--- config.mk ---
export PLATFORM = ihp-sg13g2
export DESIGN_NAME = mem_wb_stage
export DESIGN_NICKNAME = d
export VERILOG_FILES = /design/src/rtl/mem_wb_stage.sv
export SDC_FILE = /design/constraint.sdc
export NUM_CORES = 1
export LEC_CHECK = 0
export BUFFER_PORTS_ARGS = -buffer_cell sg13g2_buf_2
export CAP_MARGIN = 10
export CELL_PAD_IN_SITES_DETAIL_PLACEMENT = 0
export CELL_PAD_IN_SITES_GLOBAL_PLACEMENT = 1
export CORE_MARGIN = 20
export CORE_UTILIZATION = 41
export DETAILED_ROUTE_END_ITERATION = 8
export PLACE_DENSITY = 0.84
export SLEW_MARGIN = 20
export SYNTH_ARGS = -nofsm -noshare
export SYNTH_HDL_FRONTEND = slang
export SYNTH_SLANG_ARGS = --single-unit
--- constraint.sdc ---
create_clock -name clk -period 1.2 [get_ports clk]
set_input_delay 0.06 -clock clk [delete_from_list [all_inputs] [get_ports clk]]
set_output_delay 0.06 -clock clk [all_outputs]
set_load 0.02 [all_outputs]
--- src/rtl/mem_wb_stage.sv ---
// Memory-access and MEM/WB stage: runs loads/stores against external data memory
// over a req/ready handshake, stalls upstream while busy, and drives the register-file write port.
module mem_wb_stage #(
    parameter logic [31:0] BASE_ADDR = 32'd1024,
    parameter int unsigned ADDR_W    = 32
) (
    input  logic              clk,
    input  logic              rst,
    input  logic              wb_en_in,
    input  logic              mem_r_en_in,
    input  logic              mem_w_en_in,
    input  logic [3:0]        dest_in,
    input  logic [31:0]       alu_result_in,
    input  logic [31:0]       st_val_in,
    output logic              mem_req,
    output logic              mem_we,
    output logic [ADDR_W-1:0] mem_addr,
    output logic [31:0]       mem_wdata,
    input  logic [31:0]       mem_rdata,
    input  logic              mem_ready,
    output logic              freeze,
    output logic              wb_en,
    output logic [3:0]        dest_wb,
    output logic [31:0]       result_wb
);

    typedef enum logic [1:0] {
        ST_IDLE     = 2'b00,
        ST_ACCESS   = 2'b01,
        ST_COMPLETE = 2'b10
    } state_t;

    state_t              state_q, state_d;
    logic                mem_req_q, mem_req_d;
    logic                mem_we_q, mem_we_d;
    logic [ADDR_W-1:0]   mem_addr_q, mem_addr_d;
    logic [31:0]         mem_wdata_q, mem_wdata_d;
    logic [31:0]         rdata_q, rdata_d;
    logic                wb_en_q, wb_en_d;
    logic [3:0]          dest_wb_q, dest_wb_d;
    logic [31:0]         result_wb_q, result_wb_d;

    logic                mem_op_s;
    logic                freeze_s;
    logic [31:0]         eff_addr_s;
    logic [ADDR_W-1:0]   addr_full_s;

    assign mem_op_s    = mem_r_en_in | mem_w_en_in;
    assign eff_addr_s  = alu_result_in - BASE_ADDR;
    assign addr_full_s = ADDR_W'(eff_addr_s);

    // Stall upstream from the first cycle a memory op is seen until its data is in hand
    always_comb begin
        freeze_s = 1'b0;
        if (state_q == ST_ACCESS) begin
            freeze_s = 1'b1;
        end else if (state_q == ST_IDLE) begin
            freeze_s = mem_op_s;
        end else begin
            freeze_s = 1'b0;
        end
    end

    // Access FSM next-state and memory-interface next values
    always_comb begin
        state_d     = state_q;
        mem_req_d   = mem_req_q;
        mem_we_d    = mem_we_q;
        mem_addr_d  = mem_addr_q;
        mem_wdata_d = mem_wdata_q;
        rdata_d     = rdata_q;
        case (state_q)
            ST_IDLE: begin
                if (mem_op_s) begin
                    state_d     = ST_ACCESS;
                    mem_req_d   = 1'b1;
                    // a simultaneous read and write resolves to a read
                    mem_we_d    = mem_w_en_in & ~mem_r_en_in;
                    mem_addr_d  = {addr_full_s[ADDR_W-1:2], 2'b00};
                    mem_wdata_d = st_val_in;
                end else begin
                    state_d = ST_IDLE;
                end
            end
            ST_ACCESS: begin
                if (mem_ready) begin
                    state_d   = ST_COMPLETE;
                    mem_req_d = 1'b0;
                    rdata_d   = mem_rdata;
                end else begin
                    state_d = ST_ACCESS;
                end
            end
            ST_COMPLETE: begin
                state_d = ST_IDLE;
            end
            default: begin
                state_d   = ST_IDLE;
                mem_req_d = 1'b0;
            end
        endcase
    end

    // MEM/WB register next values: bubble while frozen, otherwise take the instruction
    always_comb begin
        wb_en_d     = 1'b0;
        dest_wb_d   = dest_wb_q;
        result_wb_d = result_wb_q;
        if (freeze_s) begin
            wb_en_d = 1'b0;
        end else begin
            wb_en_d   = wb_en_in;
            dest_wb_d = dest_in;
            if (mem_r_en_in) begin
                result_wb_d = rdata_q;
            end else begin
                result_wb_d = alu_result_in;
            end
        end
    end

    // State and output registers with synchronous reset
    always_ff @(posedge clk) begin
        if (rst) begin
            state_q     <= ST_IDLE;
            mem_req_q   <= 1'b0;
            mem_we_q    <= 1'b0;
            mem_addr_q  <= '0;
            mem_wdata_q <= 32'd0;
            rdata_q     <= 32'd0;
            wb_en_q     <= 1'b0;
            dest_wb_q   <= 4'd0;
            result_wb_q <= 32'd0;
        end else begin
            state_q     <= state_d;
            mem_req_q   <= mem_req_d;
            mem_we_q    <= mem_we_d;
            mem_addr_q  <= mem_addr_d;
            mem_wdata_q <= mem_wdata_d;
            rdata_q     <= rdata_d;
            wb_en_q     <= wb_en_d;
            dest_wb_q   <= dest_wb_d;
            result_wb_q <= result_wb_d;
        end
    end

    assign mem_req   = mem_req_q;
    assign mem_we    = mem_we_q;
    assign mem_addr  = mem_addr_q;
    assign mem_wdata = mem_wdata_q;
    assign freeze    = freeze_s;
    assign wb_en     = wb_en_q;
    assign dest_wb   = dest_wb_q;
    assign result_wb = result_wb_q;

endmodule
# Word level (Yosys, flattened, before mapping)
# Cells that the tools add are included.
# op_classes
add_sub_neg,1
multipliers,0
div,0
magnitude_cmp,0
n_eq_ne,4
shift,0
muxes,9
bitwise,4
reduce_logical,5
# op_table
op,n
2-to-1 mux 32 bit,1
"subtractor 32 x 11 -> 32 bit, second input constant",1
2-to-1 mux 1 bit,5
"!= test 2 bit, second input constant",2
one-hot mux 2 bit (2 select lines),1
AND reduction 2 bit,2
one-hot mux 1 bit (3 select lines),1
AND reduction 3 bit,1
"equality test 2 x 1 -> 1 bit, second input constant",1
"equality test 2 bit, second input constant",1
logical NOT 2 bit,1
2-to-1 mux 2 bit,1
inverter 1 bit,2
OR reduction 2 bit,1
AND 1 bit,1
bitwise OR 1 bit,1
# totals
register_bits,135
latchBits,0
ram_bits,0
mem_bits_ro,0
output_inout_bits,104
elab_cells,32
n_memories,0

# Longest topological paths before layout
# depth
word_depth,4
mapped_depth,8
mapped_depth_nobuf,5

# Worst setup path after synthesis
# Ideal clock, no wire load.
# synth_timing
kind,reg-to-reg
start,register state_q[1]
end,register mem_addr_q[15] (netlist: mem_addr[15])
setup_ps,125
arrival_time_ps,888
required_time_ps,1075
path_slack_ps,187
stages_incl_launch_ff,8
path_buffers,3
period_less_slack_ps,1013
cell_sequence,dfrbpq_1 buf_2 nor2_1 nor2b_1 buf_8 buf_2 and3_1 nor3_1
# synth_via
elab_chain_cells,2
# synth_lines
item,line_no,source
start: declaration,33,"state_t state_q, state_d;"
start signal: assignment,135,state_q <= state_d;
logical NOT 2 bit,72,case (state_q)
AND reduction 2 bit (no line),n/a,
end signal: assignment,138,mem_addr_q <= mem_addr_d;
end: declaration,36,"logic [ADDR_W-1:0] mem_addr_q, mem_addr_d;"
# No other way between the ends.
# A chain may end at the register's enable or synchronous reset.

# Final worst setup path
# layout_timing
start,register state_q[0]
end,output port freeze
# layout_via
elab_chain_cells,3
word_cells_on_any_way,4
classes_between,eq/ne: 1; mux: 2; reduce/logical: 1
# layout_lines
item,line_no,source
logical NOT 2 bit,57,end else if (state_q == ST_IDLE) begin
2-to-1 mux 1 bit,57,
2-to-1 mux 1 bit *,55,if (state_q == ST_ACCESS) begin
end: declaration,21,"output logic freeze,"
# Every way passes the cells marked *; elsewhere a longest branch is shown, timed or not.

==> summary.md <==
The flow ran to the end, but the final reports show violations. The final reports fail on fanout limit. Clock-pin slew was measured on the worst setup and hold paths at 20 ps. On the final layout, the worst clock skew is 4.125 ps.

The buffer cell driving the clock tree root was sg13g2_buf_8. After detailed routing, the number of vias per cell comes to 5.135. The die covers 42990 um2. Starting DRC count in detailed routing: 322.

The largest fanout of any net on the critical path was 7. The kind of start point of the critical path was a register. The mean area per synthesized cell was 16.26 um2. The tools report the share of the yosys chip area belonging to registers as 57.61%.

Maximum number of pins on one net before global-route repair: 17. Counting the buffers created by CTS gives 49. At the worst endpoint, the required time is 1140 ps. For this run, the total global-route usage over all layers was measured as 9.358%. Filler cell count: 1337. For this design the static power due to leakage is 706.9 nW. Relative slew slack: 89.47%. The share of the clock period used by the worst path after layout came out at 93.94%. The initial utilization of the core area, before any placement, comes to 42.28%. The tools report the net count of the finished layout as 1357. The run gives 0 as the setup violation total in the final timing report. The H-tree was split into 5 levels.

The tools report the cell area after synthesis as 11480 um2. For this run, the number of standard cells in the final layout without fillers is 1256. Summed over all nets, the half-perimeter wirelength after detailed placement is 22.77 mm. Before antenna repair, the detailed router went through 4 iterations. The slew at the pin closest to its max-slew limit is 264.1 ps, and the number of nets with antenna violations after routing is 0. Share of final-layout standard cells stronger than drive strength 1: 23.09%. The placement row count came out at 43.

Input and output buffers added on the ports amount to 207. The max-cap check violation count is 0. Clock latency on the worst-skew pair: 360 ps. Core utilization of the finished layout: 66.73%. The floorplan die width was 207.3 um. The run gives 1088 as the number of placed cells counting well taps. The tools report the final-report max-slew violation count as 0. 210 I/O pins were placed. The sort of element at the end of the critical path was an output pin.

The post-synthesis cell type count is 26, and the detailed-route via count is 6449. The antenna diode instance count is 0. At the worst endpoint, the arrival time is 1070 ps. Setup repair after global routing could not meet its margin everywhere.

For this design, the sink count on the clock tree is 135. The run gives 6689 as the via count of the first global-routing pass. The logs give 0 for the global route total overflow and 1 for the yosys synthesis warning count.

The wire length reported by the detailed router is 30.66 mm. Flip-flop and latch count after synthesis: 135. The setup path with the least slack is of type reg2out. The initial antenna violation count is 0. The first-pass GRT wire length was 45.10 mm; the maximum vdd ir drop was 14.72 mV.

The DRC violations left came out at 0. TritonCTS built the clock tree. The placeable core region is 27150 um2. The logs give 0 for the number of tap instances and 0 ps for the total negative slack. After layout, the design draws a total of 13.73 mW.

In this run the power density over the cells is 758.1 nW/um2. Relative to the synthesized area, the layout overhead comes to 57.82%. For the number of max-fanout violations in the final report, the log shows 1.

The run gives 887.1 MHz as the highest clock rate. The maximum root-to-sink buffer count was 3. The tightest min-delay check is of the in2reg type. The die is 207.3 um tall. The run gives 0.5245 as the final weighted congestion of routability-driven global placement.

Number of hold violations in the final report: 0. In the synthesized netlist, the number of instances is 706. The worst path in the final design needs a cycle of 1127 ps, including I/O delays and setup.

The routed wirelength normalized by instance count is 24.41 um.
[worst max-delay path, cell delays in order (launching register included)]
cell	delay, ps
sg13g2_dfrbpq_2	190
sg13g2_nor3_2	120
sg13g2_nor2_2	70
sg13g2_buf_8	100
sg13g2_buf_16	80
sg13g2_buf_16	70
sg13g2_buf_16	70
[report_power, final]
part / internal, mW / switching, mW
combinational: 0.719 / 0.814
clock: 3.96 / 1.67
sequential: 6.48 / 0.0955
total: 11.2 / 2.58
[final timing paths]
| path | from | to | slack, ps | cells past startpoint |
|---|---|---|---|---|
| setup / recovery | state_q[0] | freeze | 70 | 6 |
| setup reg to reg | state_q[1] | mem_wdata[11] | 90 | 7 |
| hold / removal | alu_result_in[17] | mem_addr[17] | 10 | 3 |
| hold reg to reg | mem_req | mem_req | 300 | 2 |
[cells in the mapped netlist (all sizes together)]
cell,instances,share of area (%)
inv,5,0.24
or3,1,0.11
nor2,76,4.8
nor2b,37,2.9
nand3b,3,0.33
or2,2,0.16
xor2,4,0.51
nor4,4,0.57
a21oi,164,13
dfrbpq,135,58
tielo,1,0.063
xnor2,10,1.3
nor3,13,1.2
buf,58,4.4
o21ai,29,2.3
nand3,3,0.24
and2,1,0.079
nand2b,4,0.32
tiehi,1,0.063
and3,2,0.22
nand2,153,9.7
[what timing repair did]
item,4_1_cts,5_1_grt
setup endpoints to repair,9,17
hold endpoints to repair,100,0
hold buffers,102,0
gates resized for setup,6,10
setup buffers,1,9
pin swaps,1,2
[layout by cell type, fill, tap and decap left out, types with 3 or more instances in the layout]
cell	synthesis	layout
sg13g2_dlygate4sd3_1	0	102
sg13g2_nor2_1	76	75
sg13g2_nand2_1	153	153
sg13g2_dfrbpq_1	135	134
sg13g2_xor2_1	4	4
sg13g2_nand3_1	3	3
sg13g2_a21oi_1	164	164
sg13g2_buf_1	42	82
sg13g2_xnor2_1	10	10
sg13g2_o21ai_1	29	29
sg13g2_tiehi	1	135
sg13g2_buf_2	10	219
sg13g2_buf_8	2	40
sg13g2_nor3_2	3	3
sg13g2_inv_1	5	12
sg13g2_buf_4	4	4
sg13g2_buf_16	0	19
sg13g2_nor3_1	10	10
sg13g2_nor2b_1	37	36
sg13g2_nand2b_1	4	4
sg13g2_nand3b_1	3	3
[layer usage]
layer | global-route usage (%) | wire length (um)
Metal5 | 0 | 0
Metal4 | 0.08353 | 868
Metal2 | 23.26 | 16080
Metal3 | 14.99 | 13710
[metrics by stage]
stage               worst slack, ps  cell area [um2]  hold slack, ps
global placement              70.44            14700           214.6
detailed placement           -40.11            14710           219.4
CTS                           22.24            17960           2.363
global route                 -13.18            18120           10.45
floorplan                     187.5            12460           146.6
finish                        72.71            18120           10.34
[cell type report]
cell class                 instances  area, um2  share of cell area, %
clock buffer                      49       1504                  8.302
clock inverter                     7      38.10                 0.2103
inverter                           5      27.22                 0.1502
multi-input combinational        506       4331                  23.91
sequential                       135       6615                  36.51
tie                              137      994.3                  5.488
timing repair buffer             417       4607                  25.43
[flip-flops by register name, summed over array words and instances, names as in the netlist]
name / cells
mem_wdata: 32
rdata_q: 32
result_wb: 32
mem_addr: 30
dest_wb: 4
state_q: 2
mem_req: 1
mem_we: 1
wb_en: 1
[cell families (layout without fill, tap and decap cells)]
kind of cell / Yosys count / after routing / share of synthesized area (%)
other cells: 2 / 137 / 0.1264
compound gates: 193 / 193 / 15.25
xor+xnor: 14 / 14 / 1.770
simple gates: 299 / 299 / 20.64
flops: 135 / 135 / 57.61
buf+inv: 63 / 478 / 4.599
Note: power is estimated with default switching activity, not from simulation.
